`src/rtl/rs_encoder_pkg.sv`:
```
// Shared definitions for the Reed-Solomon encoder over GF(2^8).
//   PRIM_POLY / LAMBDA : field polynomial and primitive element
//   gf_mul             : GF(2^8) multiply, reduced by a field polynomial
//   gf_pow             : LAMBDA raised to an integer power
//   gen_coef           : coefficient g_i of the monic generator polynomial
//   state_t            : encoder state {DATA, PARITY}
package rs_pkg;

  localparam logic [8:0] PRIM_POLY = 9'h11D;
  localparam logic [7:0] LAMBDA    = 8'h02;

  typedef enum logic {DATA = 1'b0, PARITY = 1'b1} state_t;

  function automatic logic [7:0] gf_mul(input logic [7:0] a, input logic [7:0] b,
                                        input logic [8:0] poly = PRIM_POLY);
    logic [7:0] p;
    logic [7:0] x;
    p = '0;
    x = a;
    for (int k = 0; k < 8; k++) begin
      if (b[k]) p = p ^ x;
      x = x[7] ? ({x[6:0], 1'b0} ^ poly[7:0]) : {x[6:0], 1'b0};
    end
    return p;
  endfunction

  function automatic logic [7:0] gf_pow(input int e, input logic [8:0] poly = PRIM_POLY);
    logic [7:0] r;
    r = 8'h01;
    for (int k = 0; k < e; k++) r = gf_mul(r, LAMBDA, poly);
    return r;
  endfunction

  // g(x) = prod_{k=0}^{2*t_max-1} (x + LAMBDA^(fcr+k)); evaluated at elaboration.
  // Degree is at most 16, so a 17-entry coefficient vector is enough.
  function automatic logic [7:0] gen_coef(input int t_max, input int fcr, input int i,
                                          input logic [8:0] poly = PRIM_POLY);
    logic [16:0][7:0] g;
    logic [7:0]       root;
    g    = '0;
    g[0] = 8'h01;
    for (int k = 0; k < 2 * t_max; k++) begin
      root = gf_pow(fcr + k, poly);
      for (int j = 16; j > 0; j--) g[j] = g[j-1] ^ gf_mul(g[j], root, poly);
      g[0] = gf_mul(g[0], root, poly);
    end
    return g[i];
  endfunction

endpackage

```
`src/rtl/rs_encoder_gf_const_mult.sv`:
```
// Combinational multiply of a GF(2^8) symbol by an elaboration-time constant.
//   a : input symbol
//   y : a * C, reduced by POLY
module gf_const_mult import rs_pkg::*; #(
  parameter logic [7:0] C    = 8'h01,
  parameter logic [8:0] POLY = 9'h11D
) (
  input  logic [7:0] a,
  output logic [7:0] y
);

  // With C constant the function's loop collapses to an XOR network.
  assign y = gf_mul(a, C, POLY);

endmodule

```
`src/rtl/rs_encoder.sv`:
```
// Systematic RS encoder over GF(2^8). Information symbols pass through, then
// 2*t_sel parity symbols from the RS(255,255-2*T_MAX) mother code follow,
// taken from the top of the parity register (puncturing the rest).
//   clk, reset                  : clock, synchronous active-high reset
//   in_data/valid/last/ready    : information symbol stream
//   t_sel                       : parity pairs, sampled on a block's first symbol
//   out_data/valid/last/parity  : registered codeword stream, out_ready backpressure
//   len_err                     : one-cycle pulse when a block is too long
module rs_encoder import rs_pkg::*; #(
  parameter int         W         = 8,
  parameter int         T_MAX     = 8,
  parameter logic [8:0] PRIM_POLY = 9'h11D,
  parameter int         FCR       = 0
) (
  input  logic         clk,
  input  logic         reset,
  input  logic [W-1:0] in_data,
  input  logic         in_valid,
  input  logic         in_last,
  output logic         in_ready,
  input  logic [3:0]   t_sel,
  output logic [W-1:0] out_data,
  output logic         out_valid,
  output logic         out_last,
  output logic         out_parity,
  input  logic         out_ready,
  output logic         len_err
);

  localparam int         NP      = 2 * T_MAX;
  localparam logic [7:0] LEN_LIM = 8'(255 - NP);

  logic [NP-1:0][W-1:0] b;
  logic [NP-1:0][W-1:0] prod;
  state_t               state;
  logic [3:0]           t_lat;
  logic [4:0]           par_cnt;
  logic [7:0]           blk_cnt;

  logic                 slot_free;
  logic                 accept;
  logic [W-1:0]         fb;
  logic [3:0]           t_clamp;
  logic [3:0]           t_cur;

  assign slot_free = !out_valid || out_ready;
  assign in_ready  = (state == DATA) && slot_free;
  assign accept    = in_valid && in_ready;
  assign fb        = in_data ^ b[NP-1];
  assign t_clamp   = (t_sel > 4'(T_MAX)) ? 4'(T_MAX) : t_sel;
  // A one-symbol block must use this cycle's t_sel, not the stale latch.
  assign t_cur     = (blk_cnt == 8'd0) ? t_clamp : t_lat;

  for (genvar i = 0; i < NP; i++) begin : g_mul
    gf_const_mult #(
      .C    (gen_coef(T_MAX, FCR, i, PRIM_POLY)),
      .POLY (PRIM_POLY)
    ) u_mul (
      .a (fb),
      .y (prod[i])
    );
  end

  always_ff @(posedge clk) begin
    if (reset) begin
      b          <= '0;
      state      <= DATA;
      t_lat      <= '0;
      par_cnt    <= '0;
      blk_cnt    <= '0;
      out_data   <= '0;
      out_valid  <= 1'b0;
      out_last   <= 1'b0;
      out_parity <= 1'b0;
      len_err    <= 1'b0;
    end else begin
      len_err <= 1'b0;
      // Drain; any load below overrides.
      if (slot_free) begin
        out_valid  <= 1'b0;
        out_last   <= 1'b0;
        out_parity <= 1'b0;
      end
      case (state)
        DATA: if (accept) begin
          out_data   <= in_data;
          out_valid  <= 1'b1;
          out_parity <= 1'b0;
          out_last   <= 1'b0;
          b[0]       <= prod[0];
          for (int i = 1; i < NP; i++) b[i] <= b[i-1] ^ prod[i];
          if (blk_cnt == 8'd0) t_lat <= t_clamp;
          if (blk_cnt != 8'hFF) blk_cnt <= blk_cnt + 8'd1;
          len_err <= (blk_cnt == LEN_LIM);
          if (in_last) begin
            if (t_cur == 4'd0) begin
              // No parity: close the block here and drop the remainder so
              // the next block starts from a clean register.
              out_last <= 1'b1;
              blk_cnt  <= '0;
              b        <= '0;
            end else begin
              state   <= PARITY;
              par_cnt <= {t_cur, 1'b0};
            end
          end
        end
        PARITY: if (slot_free) begin
          out_data   <= b[NP-1];
          out_valid  <= 1'b1;
          out_parity <= 1'b1;
          out_last   <= 1'b0;
          b          <= {b[NP-2:0], W'(0)};
          par_cnt    <= par_cnt - 5'd1;
          if (par_cnt == 5'd1) begin
            out_last <= 1'b1;
            b        <= '0;
            blk_cnt  <= '0;
            state    <= DATA;
          end
        end
        default: state <= DATA;
      endcase
    end
  end

endmodule

```
`config.mk`:
```
export PLATFORM = ihp-sg13g2
export DESIGN_NAME = rs_encoder
export DESIGN_NICKNAME = d
export VERILOG_FILES = /design/src/rtl/rs_encoder_pkg.sv /design/src/rtl/rs_encoder_gf_const_mult.sv /design/src/rtl/rs_encoder.sv
export SDC_FILE = /design/constraint.sdc
export NUM_CORES = 1
export LEC_CHECK = 0
export BUFFER_PORTS_ARGS = -buffer_cell sg13g2_buf_2
export CORE_MARGIN = 30
export CORE_UTILIZATION = 57
export DETAILED_ROUTE_END_ITERATION = 6
export PLACE_DENSITY = 0.81
export SKIP_LAST_GASP = 1
export SYNTH_ARGS = -nofsm -noshare
export SYNTH_HDL_FRONTEND = slang
export SYNTH_HIERARCHICAL = 1
export SYNTH_SLANG_ARGS = --single-unit
```
`constraint.sdc`:
```
create_clock -name clk -period 2.95 [get_ports clk]
set_input_delay 0.1475 -clock clk [delete_from_list [all_inputs] [get_ports clk]]
set_output_delay 0.1475 -clock clk [all_outputs]
set_load 0.05 [all_outputs]
```
==> results of run 1 <==
[area by class of cell]
cell class | instances | share of cell area, %
multi-input combinational | 931 | 46.9
timing repair buffer | 175 | 6.53
sequential | 158 | 34.5
tie | 158 | 5.11
clock inverter | 2 | 0.0485
inverter | 6 | 0.154
clock buffer | 49 | 6.71
[flip-flops by register name, indices dropped and copies added, names as in the netlist]
register    count
b             128
out_parity      1
t_lat           4
blk_cnt         8
out_data        8
len_err         1
out_last        1
par_cnt         5
out_valid       1
state           1
[critical path, delay by kind of cell, from the launching register on]
family / cells / cell delay, ps
AND/OR/NAND/NOR: 1 / 140
flip-flops: 1 / 210
buffers and inverters: 2 / 490
AO/OA/AOI/OAI: 1 / 100
XOR/XNOR: 5 / 990
[Yosys cell counts (all sizes together)]
cell type | n | area, um^2
inv | 6 | 34.5
buf | 71 | 1010
nand4 | 10 | 109
nand2b | 7 | 63.5
a221oi | 5 | 72.6
mux2 | 12 | 218
nor3 | 14 | 134
and4 | 3 | 43.5
nor2b | 125 | 1130
tiehi | 1 | 7.26
or3 | 2 | 25.4
nand3 | 2 | 18.1
a21oi | 35 | 323
nor4 | 12 | 163
and2 | 5 | 45.4
or4 | 2 | 29.0
o21ai | 130 | 1180
nand2 | 148 | 1080
xor2 | 71 | 1030
dfrbpq | 158 | 7740
a21o | 3 | 38.1
or2 | 1 | 9.07
nor2 | 23 | 167
nand3b | 1 | 12.7
and3 | 6 | 76.2
xnor2 | 314 | 4560
[metal layers]
metal	up-vias	global-route usage, %	wire (um)
Metal1	4365	-	-
Metal2	3531	19.6	18300
Metal3	143	11.1	13400
Metal4	0	0.0369	817
Metal5	-	0	0
[cells by family (layout without fill, tap and decap cells)]
family | count (synthesis) | in the layout | synth area share [%]
simple gates | 361 | 361 | 16.1
buf+inv | 77 | 232 | 5.39
mux | 12 | 12 | 1.13
xor+xnor | 385 | 385 | 28.9
compound gates | 173 | 173 | 8.35
other cells | 1 | 158 | 0.0376
flops | 158 | 158 | 40.1
[stage by stage]
stage / setup WS [ps] / hold slack [ps] / area (um^2)
2_1_floorplan: 170 / 272 / 20500
3_3_place_gp: 883 / 281 / 20700
3_5_place_dp: 830 / 286 / 20700
4_1_cts: 796 / 29.3 / 22300
5_1_grt: 604 / 1.32 / 22400
6_report: 863 / 74.5 / 22400
[what timing repair did]
action / in CTS / in global routing
gates resized for setup: 0 / 0
endpoints found under the hold margin: 4 / 7
hold buffers: 3 / 7
[final timing paths]
kind / from / to / slack [ps] / depth (start not counted)
hold / removal: in_data[1] / out_data[1] / 70 / 4
setup / recovery: b[124] / b[63] / 860 / 9
hold reg to reg: b[37] / b[37] / 290 / 2
setup reg to reg: b[124] / b[63] / 860 / 9
==> metrics, run 1 <==
status=finished with violations; failing checks=fanout limit; Worst Setup Path Type=reg2reg; Yosys cell types=35; most used cell along the critical path=xnor2_1; hpwl dp=24,300 um; H-tree depth=5; vias per cell=5.44; I/O Pins=30; Antenna Nets Post-Route=0; Critical Path AT=2320 ps; post-synthesis cell area=19,300 um^2; final worst-path cycle share=70.8%; Inserted Clock Buffers=49; synth-to-layout area growth=16.1%; actual slew at the worst max-slew pin=606 ps; die width=244 um; grt ovf=0; count of final max-slew check failures=0; post-route minimum period=2090 ps; drt first pass iters=5; Seq/Total Area, Yosys=40.1%; largest net degree at the start of global routing=17; core area=33,400 um^2; most common cell after layout, fill and taps aside=xnor2_1; global-route wire length before repair=52,700 um; cells after synthesis=1,167; post-synthesis register bit count=158; Seq. cell area=7740 um^2; Iteration-0 DRC Markers=410; Clock Skews=29.7 ps; # nets final=1,496; drt total wl=32,600 um; Antenna Cells=0; routability congestion estimate=0.498; CP Cell Sequence=xor2_1 > buf_2 > buf_1 > xnor2_1 > xnor2_1 > xnor2_1 > nor2b_1 > xnor2_1 > o21ai_1; n_taps=0; CTS root buffer=buf_8; area of the multi-input gates=10,500 um^2; row count=48; initial antenna violation count=0; vias in the first global route=8,369; CTS max path bufs=3; worst path required time=3190 ps; initial core utilization=57.9%; placed cell count=1,418; # port buffers=29; Setup-failing EPs final=0; Worst-path clk slew=30 ps; Layout Utilization=67.2%; most frequent cells in the layout=314 x xnor2_1, 158 x dfrbpq_1, 158 x tiehi, 147 x nand2_1, 130 x o21ai_1; total global-route track usage=7.45%; share of post-route cells with drive strength above 1=6.36%; critical path's largest stage delay=510 ps; synthesized area per cell=16.6 um^2; total die area=59,600 um^2; CTS Sinks=158; Layout fillers=1,569; Die Ht=244 um; post-CTS setup repair buffer count=0; max-fanout violation count=1; CP endpoint kind=flop; setup tns final=0 ps; CTS tree=built; CP max stage cell=xor2_1; CP Launch Type=flop; max_cap viols=0; worst hold path class=in2reg; post-route insts no fill=1,479; via count=8,039; per-cell routed wire length=22.0 um; DRC Markers=0; synth warn=19; Fin. Hold Viols=0; Worst-Skew Late Latency=390 ps; Rel. slew slack=75.8%; RSZ-0062 raised after global routing=false; worst-path fanout max=8; FMAX=479 MHz
Power of run 1 is not shown: default switching activity piles up to over one toggle a cycle in this logic, so the estimate is an artifact.
==> run 2, diff against run 1 <==
clock period = 1.8 ns   (was 2.95 ns; I/O delays follow)
==> run 2 against run 1 <==
  * The run still ends with fanout limit unresolved
  * Non-clock buffer count increased by 31
  * Utilization increased by 1.7 points
  * Cell count increased by 2.1%
  * Routed wire length increased by 5.0%
  * Count of clock-buffer cells in the layout unchanged
  * Register-to-register slack got worse by 750 ps
  * First-iteration DRC count increased by 40%
  * Fmax increased by 24%
  * Critical path type unchanged
  * Largest cell class unchanged
  * Highest routed layer is now Metal5
==> metrics, run 2 (synthesized netlist as in run 1, its figures left out) <==
max-fanout violation count=1; R2R setup slack=120 ps; share of post-route cells with drive strength above 1=11.1%; Area after DPL=21,300 um^2; n_taps=0; Critical Path AT=1930 ps; CTS tree=built; global-route wire length before repair=54,400 um; vias per cell=5.57; uppermost routed layer=Metal5; CTS Sinks=158; count of final max-slew check failures=0; status=finished with violations; Worst Setup Path Type=reg2reg; WHS=23.3 ps; Metal3 WL post-DR=13,200 um; Design Area, Final=23,000 um^2; CP Cell Sequence=nor4_2 > nand2_2 > nor4_2 > nand2b_1 > a21oi_1 > dlygate4sd3_1; Worst-path clk slew=30 ps; setup tns final=0 ps; most used cell along the critical path=nor4_2; Antenna Cells=0; hpwl dp=24,800 um; die width=244 um; Rel. slew slack=84.5%; FF-to-FF Start=blk_cnt[4]; Fin. Hold Viols=0; crit path from=blk_cnt[4]; R2R cell count=6; worst path required time=2050 ps; RSZ-0062 raised after global routing=false; Inserted Clock Buffers=49; routability congestion estimate=0.490; via count=8,412; CTS max path bufs=3; # nets final=1,527; post-route minimum period=1680 ps; # port buffers=29; core area=33,400 um^2; Metal4 WL=1530 um; Clock Skews=10.2 ps; vias in the first global route=8,523; CP max stage cell=dlygate4sd3_1; most frequent cells in the layout=314 x xnor2_1, 158 x dfrbpq_1, 158 x tiehi, 147 x nand2_1, 130 x o21ai_1; Iteration-0 DRC Markers=572; worst hold path class=in2reg; top flop regs=b (128), blk_cnt (8), out_data (8); Metal2 wire length=19,400 um; total global-route track usage=7.66%; max reg flops=128; initial core utilization=57.9%; actual slew at the worst max-slew pin=388 ps; row count=48; most common cell after layout, fill and taps aside=xnor2_1; drt first pass iters=5; per-cell routed wire length=22.7 um; CTS root buffer=buf_8; CP endpoint kind=flop; initial antenna violation count=0; Layout fillers=1,507; critical path's largest stage delay=390 ps; Critical Path Sink=t_lat[3]; total die area=59,600 um^2; largest net degree at the start of global routing=17; Setup-failing EPs final=0; max_cap viols=0; failing checks=fanout limit; DRC Markers=0; Die Ht=244 um; Worst-Skew Late Latency=370 ps; RR Endpoint=t_lat[3]; I/O Pins=30; synth-to-layout area growth=19.1%; CP Launch Type=flop; drt total wl=34,200 um; worst-path fanout max=8; grt ovf=0; Antenna Nets Post-Route=0; largest register by flop count=b; final worst-path cycle share=93.5%; Layout Utilization=69.0%; FMAX=594 MHz; H-tree depth=5
[run 2: cell count changes in the layout (fill, tap and decap cells not counted)]
cell           before  now
nor2b_1           125   84
nor2b_2             0   41
buf_2              35   53
buf_8              35   45
buf_4               1    6
dlygate4sd3_1      10    7
buf_1             127  128
[run 2: worst min-delay path by stage]
stage                     depth (start not counted)  slack (ps)  endpoint      start
after floorplan                                   2         230   len_err   in_valid
after global placement                            2         270  t_lat[2]      reset
after detailed placement                          2         280  t_lat[3]      reset
after CTS                                         3           3     state  out_ready
after global routing                              3           6     state  out_ready
final                                             3          20     state  out_ready
[run 2: metal layers]
metal	vias to the layer above	track usage (%)
Metal2	3742	20.6
Metal1	4441	-
Metal4	4	0.229
Metal3	225	10.9
Metal5	-	0
[run 2: cell type report]
cell class / count / area (um^2) / area share [%]
Sequential cell: 158 / 7740 / 33.6
Timing Repair Buffer: 206 / 1890 / 8.23
Multi-Input combinational cell: 931 / 10700 / 46.4
Inverter: 6 / 34.5 / 0.150
Clock inverter: 2 / 10.9 / 0.0473
Clock buffer: 49 / 1500 / 6.54
Tie cell: 158 / 1150 / 4.98
[run 2: repair_timing]
action,4_1_cts,5_1_grt
endpoints found under the hold margin,8,0
setup buffers,0,7
endpoints found under the setup margin,0,19
hold buffers,7,0
resized for setup,0,1
[run 2: stage by stage]
stage,cells,setup WS (ps)
after floorplan,1324,-909
after global placement,1445,137
after detailed placement,1445,99.0
after CTS,1503,70.1
after global routing,1510,15.3
final,1510,117
[run 2: worst max-delay path, delay by kind of cell, from the launching register on]
family	cells	cell delay, ps
buf+inv	1	390
compound gates	1	70
flops	1	240
simple gates	4	870
Power of run 2 is left out for the same reason.
==> run 3, diff against run 2 <==
CORE_UTILIZATION = 56   (was 57)
PLACE_DENSITY = 0.8   (was 0.81)
SYNTH_HIERARCHICAL = unset   (was 1)
==> run 3 against run 2 <==
  * Highest routed layer unchanged
  * Global-route usage rose by 1.8 points
  * Routed wire length rose by 26%
  * Via count rose by 20%
  * Design area fell by 4.6%
  * The flow finishes with violations (fanout limit, setup timing)
  * Utilization rose by 2.5 points
  * Flip-flop and latch count did not move
  * Count of clock-buffer cells in the layout did not move
  * Cell count rose by 0.33%
  * Critical path type unchanged
  * Critical endpoint is now b[36]
  * Critical path depth rose by 4
  * Clock skew barely moved
  * Non-clock buffer count rose by 84
==> metrics, run 3 <==
status=finished with violations; failing checks=fanout limit, setup timing; worst-path fanout max=3; Inserted Clock Buffers=49; synth warn=1; top post-synthesis cells by count=158 x dfrbpq_1, 141 x a21oi_1, 140 x o21ai_1, 137 x xnor2_1, 120 x nor2_1; synth-to-layout area growth=25.0%; RR Endpoint=b[36]; Rel. slew slack=86.8%; synthesized area per cell=15.6 um^2; row count=46; CTS max path bufs=3; post-route insts no fill=1,515; core area=30,700 um^2; Antenna Nets Post-Route=0; Setup-failing EPs final=16; total global-route track usage=9.43%; worst hold path class=in2reg; vias per cell=6.65; initial antenna violation count=0; most common cell after layout, fill and taps aside=buf_1; actual slew at the worst max-slew pin=331 ps; R2R setup slack=-120 ps; placed cell count=1,401; Fin. Hold Viols=0; most used cell along the critical path=xnor2_1; die width=237 um; top flop regs=b (128), blk_cnt (8), out_data (8); drt first pass iters=7; CP Launch Type=flop; Synth area leaders=dfrbpq_1 44%, xnor2_1 11%, a21oi_1 7.3%, o21ai_1 7.2%, nor2_1 5.0%; Worst Setup Path Type=reg2reg; hpwl dp=29,900 um; Clock Skews=10.1 ps; routability congestion estimate=0.493; drt total wl=43,100 um; I/O Pins=30; post-synthesis cell area=17,600 um^2; n_taps=0; critical path's largest stage delay=240 ps; Design Area, Final=22,000 um^2; WHS=76.1 ps; DRC Markers=0; max reg flops=128; Antenna Cells=0; top-count cell post-synth=dfrbpq_1; max-fanout violation count=1; setup tns final=-532 ps; FMAX=521 MHz; H-tree depth=5; CTS tree=built; # nets final=1,532; Yosys top cell area share=44.1%; FF-to-FF Start=b[122]; CP Buf/Inv Count=1; max_cap viols=0; # port buffers=29; Hold Path Stages=4; CP endpoint kind=flop; PnR worst setup slack=-120 ps; CP Cell Sequence=xnor2_1 > xnor2_1 > xnor2_1 > xnor2_1 > xnor2_1 > buf_2 > xor2_1 > o21ai_1 > a221oi_1 > nor2_1; Yosys cell types=26; total die area=56,200 um^2; cell taking the most area after synthesis=dfrbpq_1; R2R cell count=10; CP max stage cell=xnor2_1; Worst-path clk slew=30 ps; Worst-Skew Late Latency=380 ps; post-route minimum period=1920 ps; vias in the first global route=9,178; CTS Sinks=158; cells after synthesis=1,129; critical path's top delay family=XOR/XNOR gates; count of final max-slew check failures=0; most frequent cells in the layout=196 x buf_1, 158 x tiehi, 154 x dfrbpq_1, 141 x a21oi_1, 140 x o21ai_1; global-route wire length before repair=61,600 um; Layout fillers=1,342; worst path required time=2040 ps; Hold Path Origin=in_data[7]; Die Ht=237 um; initial core utilization=57.2%; CTS root buffer=buf_8; largest register by flop count=b; share of post-route cells with drive strength above 1=8.91%; RSZ-0062 raised after global routing=true; via count=10,100; Critical Path AT=2160 ps; Main synth FF type=dfrbpq_1; largest net degree at the start of global routing=17; Seq/Total Area, Yosys=44.1%; worst hold path endpoint=out_data[7]; grt ovf=0; final worst-path cycle share=107%; Area after DPL=19,700 um^2; Iteration-0 DRC Markers=837; per-cell routed wire length=28.5 um; post-synthesis register bit count=158
==> run 3: cell types whose count changed after synthesis, sizes merged, moves of 37 or more <==
cell	previous run	this run
nor2	23	120
buf	71	112
nor2b	125	11
xor2	71	34
xnor2	314	137
a22oi	0	66
nand2	148	26
nor3	14	55
a21oi	35	141
==> run 3: layer usage <==
metal,global-route usage (%),wire [um],up-vias
Metal5,0,200,-
Metal4,0.559,4610,26
Metal3,14.0,17400,742
Metal2,24.3,20900,4596
Metal1,-,-,4714
==> run 3: how the worst max path moves through the flow <==
stage / from / end / slack [ps] / cells past startpoint
after floorplan: b[120] / b[125] / 2 / 11
after global placement: b[124] / b[57] / -150 / 10
after detailed placement: b[124] / b[57] / -200 / 10
after CTS: b[124] / b[57] / -30 / 10
after global routing: b[122] / b[36] / -180 / 10
final: b[122] / b[36] / -120 / 10
==> run 3: logic make-up after synthesis <==
logic type	count (synthesis)	share of synthesized area [%]
AO/OA/AOI/OAI	410	23.4
AND/OR/NAND/NOR	252	11.7
XOR/XNOR	171	14.1
flip-flops	158	44.1
buffers and inverters	123	5.21
multiplexers	14	1.45
other	1	0.0413
==> run 3: cell type report <==
| class | instances | area (um^2) | share of cell area [%] |
|---|---|---|---|
| inverters | 11 | 59.9 | 0.273 |
| flip-flops and latches | 158 | 7750 | 35.3 |
| clock inverters | 2 | 10.9 | 0.0496 |
| repair buffers | 290 | 2580 | 11.7 |
| multi-input cells | 847 | 8910 | 40.6 |
| tie cells | 158 | 1150 | 5.22 |
| clock buffers | 49 | 1500 | 6.85 |
==> run 3: metrics by stage <==
stage	utilization [%]	worst slack, ps
after floorplan	-	1.55
after detailed placement	64.0	-201
final	71.5	-120
after CTS	69.7	-32.1
after global placement	64.0	-151
after global routing	71.5	-184
==> run 3: what timing repair did <==
action,4_1_cts,5_1_grt
setup buffers,7,43
setup endpoints to repair,29,74
hold endpoints to repair,9,3
hold buffers,10,3
pin swaps,6,40
resized for setup,4,42
==> run 3: worst register-to-register path, delay by kind of cell (launching register included) <==
kind                   cells  stage delay, ps
AND/OR/NAND/NOR            1              80
buffers and inverters      1             130
AO/OA/AOI/OAI              2             300
XOR/XNOR                   6            1080
flip-flops                 1             210
Power of run 3 is left out for the same reason.
